**src/rtl/ps2_rx_if.sv**
```systemverilog
// Output bundle of the PS/2 receiver toward the scan-code-to-note decoder.
// The receiver drives it through the master modport; the decoder reads it through the slave modport.
interface ps2_rx_if;
  logic [7:0] code;
  logic       code_valid;
  logic       idle;
  logic       frame_err;

  modport master (output code, output code_valid, output idle, output frame_err);
  modport slave  (input  code, input  code_valid, input  idle, input  frame_err);
endinterface

```
**src/rtl/ps2_rx.sv**
```systemverilog
// PS/2 device-to-host frame receiver: synchronizes and filters the pins, deserializes
// 11-bit frames, and presents good scan codes with an idle flag; errors and stalls force idle.
module ps2_rx #(
  parameter int unsigned FILTER_LEN = 8,
  parameter int unsigned TIMEOUT    = 50000
) (
  input  logic     clk_50Mhz,
  input  logic     rst_n,
  input  logic     ps2_clk,
  input  logic     ps2_data,
  ps2_rx_if.master rx
);

  localparam int unsigned TMO_W  = 16;
  localparam int unsigned CNT_W  = 3;
  localparam int unsigned CODE_W = 8;
  localparam logic [TMO_W-1:0] TMO_LAST = TMO_W'(TIMEOUT - 1);

  typedef enum logic [1:0] {
    ST_IDLE,
    ST_DATA,
    ST_PARITY,
    ST_STOP
  } state_e;

  logic                  clk_meta_q, clk_sync_q;
  logic                  dat_meta_q, dat_sync_q;
  logic [FILTER_LEN-1:0] filt_sh_q, filt_sh_d;
  logic                  filt_q, filt_d;
  logic                  sample_c;

  state_e                state_q, state_d;
  logic [CNT_W-1:0]      bit_cnt_q, bit_cnt_d;
  logic [CODE_W-1:0]     shift_q, shift_d;
  logic                  par_ok_q, par_ok_d;
  logic [TMO_W-1:0]      tmo_q, tmo_d;
  logic                  tmo_hit_c;
  logic                  good_c, err_c;

  logic [CODE_W-1:0]     code_q, code_d;
  logic                  code_valid_q, code_valid_d;
  logic                  idle_q, idle_d;
  logic                  frame_err_q, frame_err_d;

  // Glitch filter: level changes only after FILTER_LEN identical synced samples.
  always_comb begin
    filt_sh_d = {filt_sh_q[FILTER_LEN-2:0], clk_sync_q};
    filt_d    = filt_q;
    if (&filt_sh_q) begin
      filt_d = 1'b1;
    end else if (~|filt_sh_q) begin
      filt_d = 1'b0;
    end
  end

  assign sample_c  = filt_q & ~|filt_sh_q;
  assign tmo_hit_c = (tmo_q == TMO_LAST);

  // Frame FSM; a sample event in the timeout cycle takes priority over the abort.
  always_comb begin
    state_d   = state_q;
    bit_cnt_d = bit_cnt_q;
    shift_d   = shift_q;
    par_ok_d  = par_ok_q;
    good_c    = 1'b0;
    err_c     = 1'b0;
    tmo_d     = (state_q == ST_IDLE || sample_c) ? '0 : tmo_q + TMO_W'(1);

    unique case (state_q)
      ST_IDLE: begin
        if (sample_c && !dat_sync_q) begin
          state_d   = ST_DATA;
          bit_cnt_d = '0;
        end
      end
      ST_DATA: begin
        if (sample_c) begin
          shift_d[bit_cnt_q] = dat_sync_q;
          bit_cnt_d          = bit_cnt_q + CNT_W'(1);
          if (bit_cnt_q == CNT_W'(CODE_W - 1)) begin
            state_d = ST_PARITY;
          end
        end else if (tmo_hit_c) begin
          state_d = ST_IDLE;
          err_c   = 1'b1;
        end
      end
      ST_PARITY: begin
        if (sample_c) begin
          par_ok_d = ^{shift_q, dat_sync_q};
          state_d  = ST_STOP;
        end else if (tmo_hit_c) begin
          state_d = ST_IDLE;
          err_c   = 1'b1;
        end
      end
      ST_STOP: begin
        if (sample_c) begin
          state_d = ST_IDLE;
          if (par_ok_q && dat_sync_q) begin
            good_c = 1'b1;
          end else begin
            err_c = 1'b1;
          end
        end else if (tmo_hit_c) begin
          state_d = ST_IDLE;
          err_c   = 1'b1;
        end
      end
      default: begin
        state_d = ST_IDLE;
      end
    endcase
  end

  // Held code / idle flag and one-cycle strobes.
  always_comb begin
    code_d       = code_q;
    idle_d       = idle_q;
    code_valid_d = good_c;
    frame_err_d  = err_c;
    if (good_c) begin
      code_d = shift_q;
      idle_d = 1'b0;
    end else if (err_c) begin
      code_d = '0;
      idle_d = 1'b1;
    end
  end

  always_ff @(posedge clk_50Mhz or negedge rst_n) begin
    if (!rst_n) begin
      clk_meta_q   <= 1'b1;
      clk_sync_q   <= 1'b1;
      dat_meta_q   <= 1'b1;
      dat_sync_q   <= 1'b1;
      filt_sh_q    <= {FILTER_LEN{1'b1}};
      filt_q       <= 1'b1;
      state_q      <= ST_IDLE;
      bit_cnt_q    <= '0;
      shift_q      <= '0;
      par_ok_q     <= 1'b0;
      tmo_q        <= '0;
      code_q       <= '0;
      code_valid_q <= 1'b0;
      idle_q       <= 1'b1;
      frame_err_q  <= 1'b0;
    end else begin
      clk_meta_q   <= ps2_clk;
      clk_sync_q   <= clk_meta_q;
      dat_meta_q   <= ps2_data;
      dat_sync_q   <= dat_meta_q;
      filt_sh_q    <= filt_sh_d;
      filt_q       <= filt_d;
      state_q      <= state_d;
      bit_cnt_q    <= bit_cnt_d;
      shift_q      <= shift_d;
      par_ok_q     <= par_ok_d;
      tmo_q        <= tmo_d;
      code_q       <= code_d;
      code_valid_q <= code_valid_d;
      idle_q       <= idle_d;
      frame_err_q  <= frame_err_d;
    end
  end

  assign rx.code       = code_q;
  assign rx.code_valid = code_valid_q;
  assign rx.idle       = idle_q;
  assign rx.frame_err  = frame_err_q;

endmodule

```
**src/flat_wrapper.sv**
```systemverilog
// flat-port wrapper written by rule: the top's interface ports become plain ports
module ps2_rx_flat 
#(
  parameter int unsigned FILTER_LEN = 8,
  parameter int unsigned TIMEOUT    = 50000
)
  (clk_50Mhz, rst_n, ps2_clk, ps2_data, rx_code, rx_code_valid, rx_idle, rx_frame_err);
  ps2_rx_if rx_i ();
  input  logic clk_50Mhz;
  input  logic rst_n;
  input  logic ps2_clk;
  input  logic ps2_data;
  output wire logic [$bits(rx_i.code)-1:0] rx_code;
  output wire logic [$bits(rx_i.code_valid)-1:0] rx_code_valid;
  output wire logic [$bits(rx_i.idle)-1:0] rx_idle;
  output wire logic [$bits(rx_i.frame_err)-1:0] rx_frame_err;
  assign rx_code = rx_i.code;
  assign rx_code_valid = rx_i.code_valid;
  assign rx_idle = rx_i.idle;
  assign rx_frame_err = rx_i.frame_err;
  ps2_rx #(.FILTER_LEN(FILTER_LEN), .TIMEOUT(TIMEOUT)) u_core (.clk_50Mhz(clk_50Mhz), .rst_n(rst_n), .ps2_clk(ps2_clk), .ps2_data(ps2_data), .rx(rx_i));
endmodule
```
**config.mk**
```make
export PLATFORM = ihp-sg13g2
export DESIGN_NAME = ps2_rx_flat
export DESIGN_NICKNAME = d
export VERILOG_FILES = /design/src/rtl/ps2_rx_if.sv /design/src/rtl/ps2_rx.sv /design/src/flat_wrapper.sv
export SDC_FILE = /design/constraint.sdc
export NUM_CORES = 1
export LEC_CHECK = 0
export BUFFER_PORTS_ARGS = -buffer_cell sg13g2_buf_2
export CAP_MARGIN = 0
export CORE_AREA = 25 25 113 116
export DETAILED_ROUTE_END_ITERATION = 10
export DIE_AREA = 0 0 138 141
export PLACE_DENSITY = 0.79
export SLEW_MARGIN = 15
export SYNTH_ARGS = -nofsm -noshare
export SYNTH_HDL_FRONTEND = slang
export SYNTH_SLANG_ARGS = --single-unit
```
**constraint.sdc**
```tcl
create_clock -name clk_50Mhz -period 2.3 [get_ports clk_50Mhz]
set_clock_uncertainty 0.1 [all_clocks]
set_input_delay 0.23 -clock clk_50Mhz [delete_from_list [all_inputs] [get_ports clk_50Mhz]]
set_output_delay 0.23 -clock clk_50Mhz [all_outputs]
set_load 0.01 [all_outputs]
```
==> out/qor.yml, run 1 <==
synth:
  synth_top_area_share_pct: 58.3
  ys_warn_count: 1
  yosys.area.top_type: "dfrbpq_1"
  postSynthCellCount: 248
  syn-num-nets: 252
  synth.distinct_cells: 25
  synth-seq-cells: 54
  yosys-top-cells-area: "dfrbpq_1 (58%), xnor2_1 (5.1%), nor2_1 (4.8%)"
  syn_avg_cell_area_sq_um: 18.3
  syn_area_sq_um: 4530
  synth_common_cells: "dfrbpq_1 (54), nor2_1 (30), nand2_1 (23)"
  synthFlopType: "dfrbpq_1"
  synth.most_common_cell: "dfrbpq_1"
  ys_seq_area_share_pct: 58.3
clock_network:
  post-cts-setup-buffers: 0
  tritoncts: "built"
  h-tree-depth: 3
  cts_sinks: 54
  cts_buffers: 9
  clock_latency_ns: 0.24
  cts-root-buf: "buf_4"
  clkSlewWorstSetupHoldPaths_ns: 0.05
  clock_path_buffers: 2
sta:
  rsz0062_at_grt: "false"
  worst_slew_pin_slew_ns: 0.418
  drv_fanout: 0
  finalCriticalPeriod_ns: 1.54
  final-setup-viol-count: 0
  final_hold_viol_count: 0
  timing.hold.ws_ns: 0.0978
  post-route-period-util_pct: 67.0
  finalSetupTns_ns: 0
  max_slew_margin_pct: 83.3
  drv_slew: 0
  fmax_mhz: 649
floorplanning:
  dieArea_sq_um: 19500
  nWellTaps: 0
  initial_utilization_pct: 59.7
  core_sq_um: 7600
  die_x_um: 138
  dieHeight_um: 141
  num_rows: 23
  io_pins: 15
run:
  cap_viol_max_count: 0
critical_path:
  path_class: "flop to flop"
  r2r_start: "u_core.tmo_q[0]$_DFF_PN0_"
  cp_slowest_stage_delay_ns: 0.38
  reg2reg_depth: 5
  crit_chain: "and4_1, nand4_1, nor4_1, xnor2_1, nor2_1"
  critPathLaunchType: "flop"
  r2r_slack_ns: 0.76
  cpMaxStageDelayCell: "nand4_1"
  end_kind: "flop"
  crit_required_ns: 2.31
  rr_endpoint: "u_core.tmo_q[15]$_DFF_PN0_"
  cp_data_arrival_time_ns: 1.55
  cp_max_fo: 8
routing:
  dr.pass1.iters: 4
  via_count: 1787
  drt_iter0_drc: 144
  vias_per_cell: 6.34
  drcViolationCount: 0
  routed_wl_mm: 6.36
  wl_per_cell_um: 22.5
  drtAntennaViolNets: 0
power_and_ir_drop:
  ir_drop_v: 0.00338
  comb_power_share_pct: 2.3
  p_seq_share_pct: 77.2
  power_density_nw_per_um2: 340
  p_int_mw: 1.43
  p_sw_share_pct: 13.7
  p_leak_nw: 190
  clkPwrFrac_pct: 20.5
  power_mw: 1.66
  power.switching_mw: 0.228
final_layout:
  area_delta_synth_final_pct: 7.72
  final_layout_size_suffix_gt1_share_pct: 8.87
  fill_cells: 374
  layout.cells.non_filler: 282
  fin_nets: 286
  diodes: 0
grt:
  grtUsageTotal_pct: 4.77
  grt_first_pass_wirelength_mm: 10.6
  grt_pass1_vias: 1855
  grt_max_degree: 9
  antenna_found_initial: 0
  grt_overflow: 0
hold_path:
  min_path_type: "flop to flop"
  min_to: "u_core.dat_sync_q$_DFF_PN1_"
  hold_start: "u_core.dat_meta_q$_DFF_PN1_"
  worstHoldPathCells: 0
run_status:
  outcome: "completed"
placement:
  portBuffers: 14
  gp_congestion: 0.455
  hpwl_mm: 4.66
  dp_cells: 269
repair_timing:
action,CTS,global route
gates resized for setup,0,0
hold buffers,2,0
endpoints found under the hold margin,2,0
power groups by stage:
stage | combinational, mW | sequential [mW] | clock [mW]
2_1_floorplan | 0.0167 | 1.30 | 0
3_3_place_gp | 0.0364 | 1.30 | 0
3_5_place_dp | 0.0370 | 1.30 | 0
4_1_cts | 0.0391 | 1.28 | 0.351
5_1_grt | 0.0432 | 1.28 | 0.388
6_report | 0.0388 | 1.28 | 0.339
routing by layer:
layer / wire length, um / vias up / GRT usage (%)
Metal2: 3520 / 802 / 12.6
Metal5: 0 / - / 0
Metal3: 2780 / 20 / 7.16
Metal1: - / 965 / -
Metal4: 61 / 0 / 0
flip-flops by register name (all words and copies together) (netlist names):
register / count
u_core.tmo_q: 16
u_core.bit_cnt_q: 3
u_core.dat_meta_q: 1
u_core.dat_sync_q: 1
u_core.rx.frame_err: 1
u_core.filt_q: 1
u_core.clk_sync_q: 1
u_core.filt_sh_q: 8
u_core.clk_meta_q: 1
u_core.shift_q: 8
u_core.rx.code: 8
u_core.state_q: 2
u_core.rx.idle: 1
u_core.rx.code_valid: 1
u_core.par_ok_q: 1
cells by family (layout without fill, tap and decap cells):
logic type             Yosys count  count (layout)  share of synthesized area, %
AO/OA/AOI/OAI                   33              33                          6.96
XOR/XNOR                        23              23                          7.36
AND/OR/NAND/NOR                112             112                          22.7
multiplexers                     4               4                          1.60
flip-flops                      54              54                          58.3
buffers and inverters           22              56                          3.04
final cells by class:
cell class	count	area (sq um)	area share, %
Sequential cell	54	2650	54.2
Multi-Input combinational cell	172	1750	35.8
Timing Repair Buffer	32	276	5.65
Clock buffer	9	131	2.67
Inverter	13	70.8	1.45
Clock inverter	2	10.9	0.223
critical path: cells and delay by family, from the launching register on:
kind / cells / cell delay [ns]
simple gates: 4 / 0.96
xor+xnor: 1 / 0.14
flops: 1 / 0.23
metrics by stage:
stage	setup WS, ns	utilization [%]	area (sq um)
after detailed placement	0.754	62.0	4710
after global placement	0.817	62.0	4710
final	0.759	64.3	4880
after CTS	0.742	64.3	4880
after global routing	0.566	64.3	4880
after floorplan	1.04	-	4530
cells in the final DEF, fill, tap and decap left out:
cell type       n
mux2_1          4
dlygate4sd3_1   2
nand3b_1        8
a22oi_1         9
a21oi_1        11
xor2_1          7
nand4_1        11
nand2b_1        2
or2_1           6
buf_2          14
nand3_1         8
nor2b_1         2
buf_4           9
nand2_1        23
and4_1          3
nor3_1          9
inv_1          15
and2_1          1
o21ai_1        13
nor4_2          2
dfrbpq_1       54
or4_1           1
and3_1          1
nor2_1         30
xnor2_1        16
nor4_1          5
buf_1          16
worst max path at each step:
stage / cells after the start / slack [ns] / to / from
after floorplan: 7 / 1.04 / u_core.tmo_q[15]$_DFF_PN0_ / u_core.tmo_q[0]$_DFF_PN0_
after global routing: 5 / 0.57 / u_core.tmo_q[15]$_DFF_PN0_ / u_core.tmo_q[0]$_DFF_PN0_
after detailed placement: 5 / 0.75 / u_core.tmo_q[15]$_DFF_PN0_ / u_core.tmo_q[0]$_DFF_PN0_
final: 5 / 0.76 / u_core.tmo_q[15]$_DFF_PN0_ / u_core.tmo_q[0]$_DFF_PN0_
after global placement: 5 / 0.82 / u_core.tmo_q[15]$_DFF_PN0_ / u_core.tmo_q[0]$_DFF_PN0_
after CTS: 5 / 0.74 / u_core.tmo_q[15]$_DFF_PN0_ / u_core.tmo_q[0]$_DFF_PN0_
Power figures use the tool's default switching activity.
==> run 2, diff against run 1 <==
--- a/config.mk
+++ b/config.mk
@@ -5,12 +5,13 @@
 export SDC_FILE = /design/constraint.sdc
 export NUM_CORES = 1
 export LEC_CHECK = 0
+export ABC_AREA = 1
 export BUFFER_PORTS_ARGS = -buffer_cell sg13g2_buf_2
 export CAP_MARGIN = 0
-export CORE_AREA = 25 25 113 116
+export CORE_AREA = 25 25 112 115
 export DETAILED_ROUTE_END_ITERATION = 10
-export DIE_AREA = 0 0 138 141
-export PLACE_DENSITY = 0.79
+export DIE_AREA = 0 0 137 140
+export PLACE_DENSITY = 0.78
 export SLEW_MARGIN = 15
 export SYNTH_ARGS = -nofsm -noshare
 export SYNTH_HDL_FRONTEND = slang
==> constraint.sdc (replaced) <==
create_clock -name clk_50Mhz -period 1.55 [get_ports clk_50Mhz]
set_clock_uncertainty 0.1 [all_clocks]
set_input_delay 0.155 -clock clk_50Mhz [delete_from_list [all_inputs] [get_ports clk_50Mhz]]
set_output_delay 0.155 -clock clk_50Mhz [all_outputs]
set_load 0.01 [all_outputs]
==> run 2 against run 1 <==
  * Power is 48% higher
  * Clock power is 46% higher
  * Sequential share of layout area rose by 0.95 points
  * Final cell count up 6.7%
  * Non-clock buffer count up 10
  * Die area down 1.4%
  * Maximum frequency up 8.2%
  * Area after synthesis shrank 5.0%
  * Worst hold slack lost 0.070 ns
  * Largest cell class unchanged
  * Highest routed layer unchanged
==> out/qor.yml, run 2 <==
run_status:
  outcome: "completed"  # unchanged
synth:
  synth_top_area_share_pct: 61.4  # was 58.3%
  synth-seq-cells: 54  # unchanged
  yosys.area.top_type: "dfrbpq_1"  # unchanged
  postSynthCellCount: 252  # was 248
  synth-simple-area-share_pct: 23.0  # was 22.7%
  ys_seq_area_share_pct: 61.4  # was 58.3%
  synth.distinct_cells: 26  # was 25
  synthXorXnorAreaFrac_pct: 3.03  # was 7.36%
  synth.mux.area_fraction_pct: 0  # was 1.60%
  synth_common_cells: "dfrbpq_1 (54), inv_1 (40), nor2_1 (35)"  # was dfrbpq_1 (54), nor2_1 (30), nand2_1 (23)
  syn_area_sq_um: 4310  # was 4530 sq um
  synthFlopType: "dfrbpq_1"  # unchanged
  ys_warn_count: 1  # unchanged
  synth_compound_area_share_pct: 6.44  # was 6.96%
  yosys-top-cells-area: "dfrbpq_1 (61%), nor2_1 (5.9%), inv_1 (5.1%)"  # was dfrbpq_1 (58%), xnor2_1 (5.1%), nor2_1 (4.8%)
  synth_comb_area_leader: "simple AND/OR/NAND/NOR gates"  # unchanged
  syn-num-nets: 256  # was 252
  synth.most_common_cell: "dfrbpq_1"  # unchanged
  syn_avg_cell_area_sq_um: 17.1  # was 18.3 sq um
clock_network:
  cts_buffers: 9  # unchanged
  clock_path_buffers: 2  # unchanged
  h-tree-depth: 3  # unchanged
  cts_sinks: 54  # unchanged
  cts-root-buf: "buf_4"  # unchanged
  clock_latency_ns: 0.24  # about the same
  tritoncts: "built"  # unchanged
  clkSlewWorstSetupHoldPaths_ns: 0.05  # about the same
grt:
  antenna_found_initial: 0  # unchanged
  grt_first_pass_wirelength_mm: 9.99  # was 10.6 mm
  grt_max_degree: 9  # unchanged
  grtUsageTotal_pct: 4.45  # was 4.77%
  grt_pass1_vias: 1771  # was 1855
  grt_overflow: 0  # unchanged
final_layout:
  layout.cells.non_filler: 301  # was 282
  final_cell_mix: "dfrbpq_1 (52), inv_1 (42), nor2_1 (35), nand2_1 (25)"  # was dfrbpq_1 (54), nor2_1 (30), nand2_1 (23), xnor2_1 (16), buf_1 (16)
  diodes: 0  # unchanged
  largest_reg_flops: 16  # unchanged
  final_common_cell: "dfrbpq_1"  # unchanged
  area_delta_synth_final_pct: 11.6  # was 7.72%
  top_register: "u_core.tmo_q"  # unchanged
  fin_nets: 305  # was 286
  final_layout_size_suffix_gt1_share_pct: 13.6  # was 8.87%
sta:
  fmax_mhz: 702  # was 649 MHz
  drv_slew: 0  # unchanged
  drv_fanout: 0  # unchanged
  timing.hold.ws_ns: 0.0278  # was 0.0978 ns
  post-route-period-util_pct: 91.9  # was 67.0%
  finalCriticalPeriod_ns: 1.42  # was 1.54 ns
  max_slew_margin_pct: 91.1  # was 83.3%
  final-setup-viol-count: 0  # unchanged
  final_hold_viol_count: 0  # unchanged
  worst_slew_pin_slew_ns: 0.223  # was 0.418 ns
routing:
  drcViolationCount: 0  # unchanged
  wl_per_cell_um: 19.4  # was 22.5 um
  drtAntennaViolNets: 0  # unchanged
  vias_per_cell: 5.76  # was 6.34
  via_count: 1734  # was 1787
  routed_wl_mm: 5.84  # was 6.36 mm
  dr.pass1.iters: 4  # unchanged
  wl_metal3_mm: 2.51  # was 2.78 mm
  wl_metal2_mm: 3.23  # was 3.52 mm
  drt_iter0_drc: 147  # was 144
  wl_metal4_um: 105  # was 61 um
placement:
  portBuffers: 14  # unchanged
  dp_cells: 279  # was 269
  gp_congestion: 0.460  # was 0.455
  hpwl_mm: 4.31  # was 4.66 mm
power_and_ir_drop:
  p_leak_nw: 189  # was 190 nW
  ir_drop_v: 0.00448  # was 0.00338 V
  power_density_nw_per_um2: 511  # was 340 nW/um^2
  power_mw: 2.46  # was 1.66 mW
critical_path:
  crit_required_ns: 1.56  # was 2.31 ns
  cp_max_fo: 8  # unchanged
  cp_data_arrival_time_ns: 1.44  # was 1.55 ns
  path_class: "flop to flop"  # unchanged
  critPathLaunchType: "flop"  # unchanged
  end_kind: "flop"  # unchanged
floorplanning:
  num_rows: 23  # unchanged
  dieHeight_um: 140  # was 141 um
  die_x_um: 137  # was 138 um
  nWellTaps: 0  # unchanged
  dieArea_sq_um: 19200  # was 19500 sq um
  initial_utilization_pct: 57.3  # was 59.7%
  core_sq_um: 7510  # was 7600 sq um
  io_pins: 15  # unchanged
hold_path:
  min_path_type: "primary input to async pin"  # was flop to flop
run:
  cap_viol_max_count: 0  # unchanged
-- run 2: metal layers --
layer   part of all wire [%]  global-route usage (%)  up-vias
Metal1                     -                       -      954
Metal2                    55                    11.8      749
Metal3                    43                    6.63       31
Metal4                   1.8                       0        0
Metal5                     0                       0        -
-- run 2: cell families after synthesis --
logic type             after synthesis
AO/OA/AOI/OAI                       30
XOR/XNOR                             9
buffers and inverters               45
flip-flops                          54
AND/OR/NAND/NOR                    114
-- run 2: area by class of cell --
cell class              instances  area [sq um]
fillers                       388          2710
flip-flops and latches         54          2650
multi-input cells             153          1410
repair buffers                 42           372
inverters                      41           236
clock buffers                   9           131
clock inverters                 2          10.9
-- run 2: path summary, 6_finish.rpt --
check                                              start  slack (ns)  depth (start not counted)                            end
setup / recovery           u_core.filt_sh_q[4]$_DFF_PN1_        0.13                         11  u_core.rx.code[3]$_DFFE_PN0P_
hold / removal                                     rst_n        0.03                          1  u_core.shift_q[5]$_DFFE_PN0P_
setup reg to reg           u_core.filt_sh_q[4]$_DFF_PN1_        0.13                         11  u_core.rx.code[3]$_DFFE_PN0P_
hold reg to reg              u_core.dat_meta_q$_DFF_PN1_        0.10                          0    u_core.dat_sync_q$_DFF_PN1_
max in group asynchronous                          rst_n        0.87                          3    u_core.par_ok_q$_DFFE_PN0P_
min in group clk_50Mhz       u_core.dat_meta_q$_DFF_PN1_        0.10                          0    u_core.dat_sync_q$_DFF_PN1_
-- run 2: timing repair --
item                                   CTS  global route
endpoints found under the hold margin    2             0
setup endpoints to repair                0            18
gates resized for setup                  0             5
setup buffers                            0             9
hold buffers                             2             0
-- run 2: through the flow --
stage / setup WS [ns] / TNS, ns / area, sq um / util [%]
after floorplan: 0.125 / 0 / 4310 / -
after global routing: -0.00351 / -0.00693 / 4810 / 64.0
after CTS: 0.00534 / 0 / 4710 / 62.8
after global placement: 0.0600 / 0 / 4540 / 60.4
after detailed placement: 0.0431 / 0 / 4540 / 60.4
final: 0.126 / 0 / 4810 / 64.0
-- run 2: worst max-delay path: stages, from the launching register on --
cell and delay [ns]:
dfrbpq_1 0.20, nand2_1 0.06, nor3_1 0.13, nand3_1 0.11
buf_4 0.10, nor2_1 0.11, nand2_1 0.10, o21ai_1 0.05
nand2b_1 0.10, buf_2 0.14, nand2_1 0.05, o21ai_1 0.05
-- run 2: power by group --
group / switching (mW) / internal [mW] / total (mW)
clock: 0.277 / 0.218 / 0.495
combinational: 0.0381 / 0.0202 / 0.0583
sequential: 0.00978 / 1.89 / 1.90
total: 0.325 / 2.13 / 2.46
==> run 3, diff against run 2 <==
--- a/config.mk
+++ b/config.mk
@@ -12,6 +12,7 @@
 export DETAILED_ROUTE_END_ITERATION = 10
 export DIE_AREA = 0 0 137 140
 export PLACE_DENSITY = 0.78
+export RECOVER_POWER = 50
 export SLEW_MARGIN = 15
 export SYNTH_ARGS = -nofsm -noshare
 export SYNTH_HDL_FRONTEND = slang
==> run 3 against run 2 <==
  * Sequential power barely moved
  * Core utilization decreased by 0.14 points
  * Combinational power shrank 3%
  * Die area did not move
  * Wire length stayed put
  * Global-route usage stayed put
  * Maximum frequency barely moved
  * Critical path depth is the same
  * Via count unchanged
  * Final cell count unchanged
  * Power about the same
  * Register-to-register slack about the same
  * Critical path type unchanged
  * Critical endpoint unchanged
  * Largest cell class unchanged
  * Highest routed layer unchanged
==> out/qor.yml, run 3 (same netlist as run 2, synthesis figures left out) <==
clock_network:
  cts-root-buf: "buf_4"  # unchanged
  h-tree-depth: 3  # unchanged
  cts_buffers: 9  # unchanged
  clock_latency_ns: 0.24  # about the same
  cts_sinks: 54  # unchanged
  clock_path_buffers: 2  # unchanged
  tritoncts: "built"  # unchanged
  clkSlewWorstSetupHoldPaths_ns: 0.05  # about the same
grt:
  grt_first_pass_wirelength_mm: 9.99  # unchanged
  grt_overflow: 0  # unchanged
  grtUsageTotal_pct: 4.45  # unchanged
  grt_max_degree: 9  # unchanged
  grt_pass1_vias: 1771  # unchanged
  antenna_found_initial: 0  # unchanged
final_layout:
  diodes: 0  # unchanged
  final_layout_size_suffix_gt1_share_pct: 12.6  # was 13.6%
  final_util_pct: 63.8  # was 64.0%
  top_register: "u_core.tmo_q"  # unchanged
  final_common_cell: "dfrbpq_1"  # unchanged
  largest_reg_flops: 16  # unchanged
  fin_nets: 305  # unchanged
  ff_latch_area_sq_um: 2650  # unchanged
  fill_cells: 389  # was 388
  layout.cells.non_filler: 301  # unchanged
  multi_input_area_sq_um: 1410  # unchanged
  final_cell_mix: "dfrbpq_1 (52), inv_1 (42), nor2_1 (35), nand2_1 (25), buf_1 (22)"  # was dfrbpq_1 (52), inv_1 (42), nor2_1 (35), nand2_1 (25)
  area_delta_synth_final_pct: 11.3  # was 11.6%
critical_path:
  cp_data_arrival_time_ns: 1.44  # about the same
  startpoint: "u_core.filt_sh_q[4]$_DFF_PN1_"  # unchanged
  crit_required_ns: 1.56  # about the same
  r2r_slack_ns: 0.13  # about the same
  cpMaxStageDelayCell: "dfrbpq_1"  # unchanged
  cp_slowest_stage_delay_ns: 0.20  # about the same
  crit_chain: "nand2_1, nor3_1, nand3_1, buf_4, nor2_1, nand2_1, o21ai_1, nand2b_1, buf_2, nand2_1, o21ai_1"  # unchanged
  cp_max_fo: 8  # unchanged
  rr_endpoint: "u_core.rx.code[3]$_DFFE_PN0P_"  # unchanged
  reg2reg_depth: 11  # unchanged
  critPathLaunchType: "flop"  # unchanged
  cp_top_family: "simple AND/OR/NAND/NOR gates"  # unchanged
  r2r_start: "u_core.filt_sh_q[4]$_DFF_PN1_"  # unchanged
  end_kind: "flop"  # unchanged
  timing.critical_path.buf_inv: 2  # unchanged
  cp.depth: 11  # unchanged
  cp-endpoint: "u_core.rx.code[3]$_DFFE_PN0P_"  # unchanged
  path_class: "flop to flop"  # unchanged
  critPathMostFrequentCell: "nand2_1"  # unchanged
routing:
  routed_wl_mm: 5.84  # unchanged
  drt_iter0_drc: 154  # was 147
  dr.pass1.iters: 4  # unchanged
  via_count: 1734  # unchanged
  wl_metal2_mm: 3.24  # was 3.23 mm
  wl_metal4_um: 105  # unchanged
  vias_per_cell: 5.76  # unchanged
  wl_metal3_mm: 2.50  # was 2.51 mm
  drcViolationCount: 0  # unchanged
  drtAntennaViolNets: 0  # unchanged
  wl_per_cell_um: 19.4  # unchanged
run:
  cap_viol_max_count: 0  # unchanged
sta:
  worst_slew_pin_slew_ns: 0.224  # was 0.223 ns
  drv_fanout: 0  # unchanged
  worst_slack_ns: 0.126  # about the same
  final_hold_viol_count: 0  # unchanged
  finalCriticalPeriod_ns: 1.42  # about the same
  fmax_mhz: 702  # about the same
  drv_slew: 0  # unchanged
  post-route-period-util_pct: 91.9  # about the same
  timing.hold.ws_ns: 0.0805  # was 0.0278 ns
  final-setup-viol-count: 0  # unchanged
  max_slew_margin_pct: 91.1  # about the same
floorplanning:
  io_pins: 15  # unchanged
  nWellTaps: 0  # unchanged
  die_x_um: 137  # unchanged
  dieHeight_um: 140  # unchanged
  dieArea_sq_um: 19200  # unchanged
  num_rows: 23  # unchanged
  initial_utilization_pct: 57.3  # unchanged
  core_sq_um: 7510  # unchanged
placement:
  gp_congestion: 0.460  # unchanged
  hpwl_mm: 4.31  # unchanged
  dp_cells: 279  # unchanged
  portBuffers: 14  # unchanged
  detailedPlace.worstSlack_ns: 0.0431  # unchanged
run_status:
  outcome: "completed"  # unchanged
power_and_ir_drop:
  power_density_nw_per_um2: 512  # was 511 nW/um^2
  p_leak_nw: 189  # about the same
  ir_drop_v: 0.00448  # about the same
hold_path:
  min_path_type: "primary input to async pin"  # unchanged
## run 3: metal layers
layer / GRT usage (%) / share of wire, % / up-vias
Metal4: 0 / 1.8 / 0
Metal1: - / - / 954
Metal2: 11.8 / 55 / 749
Metal3: 6.63 / 43 / 31
Metal5: 0 / 0 / -
## run 3: timing repair
item / 4_1_cts / 5_1_grt
hold buffers: 2 / 0
endpoints found under the hold margin: 2 / 0
resized for setup: 0 / 5
setup endpoints to repair: 0 / 18
setup buffers: 0 / 9
## run 3: how the worst min path moves through the flow
stage                                     start                            end  slack [ns]  depth (start not counted)
floorplan           u_core.clk_meta_q$_DFF_PN1_    u_core.clk_sync_q$_DFF_PN1_        0.08                          0
global placement    u_core.dat_meta_q$_DFF_PN1_    u_core.dat_sync_q$_DFF_PN1_        0.08                          0
detailed placement  u_core.dat_meta_q$_DFF_PN1_    u_core.dat_sync_q$_DFF_PN1_        0.09                          0
CTS                                       rst_n  u_core.shift_q[5]$_DFFE_PN0P_        0.03                          1
global route                              rst_n  u_core.shift_q[5]$_DFFE_PN0P_        0.07                          1
finish                                    rst_n  u_core.shift_q[5]$_DFFE_PN0P_        0.08                          1
## run 3: metrics by stage
stage	area [sq um]	TNS, ns	total power [mW]
after global placement	4540	0	1.98
final	4800	0	2.45
after detailed placement	4540	0	1.98
after CTS	4710	0	2.47
after global routing	4800	-0.00693	2.52
after floorplan	4310	0	1.95
## run 3: power by group
part | internal [mW] | switching [mW]
clock network | 0.218 | 0.277
logic | 0.0187 | 0.0380
registers | 1.89 | 0.00977
## run 3: layout make-up
cell class | count | share of cell area, %
timing repair buffer | 42 | 7.53
sequential | 54 | 55.2
multi-input combinational | 153 | 29.4
inverter | 41 | 4.92
clock buffer | 9 | 2.72
clock inverter | 2 | 0.227
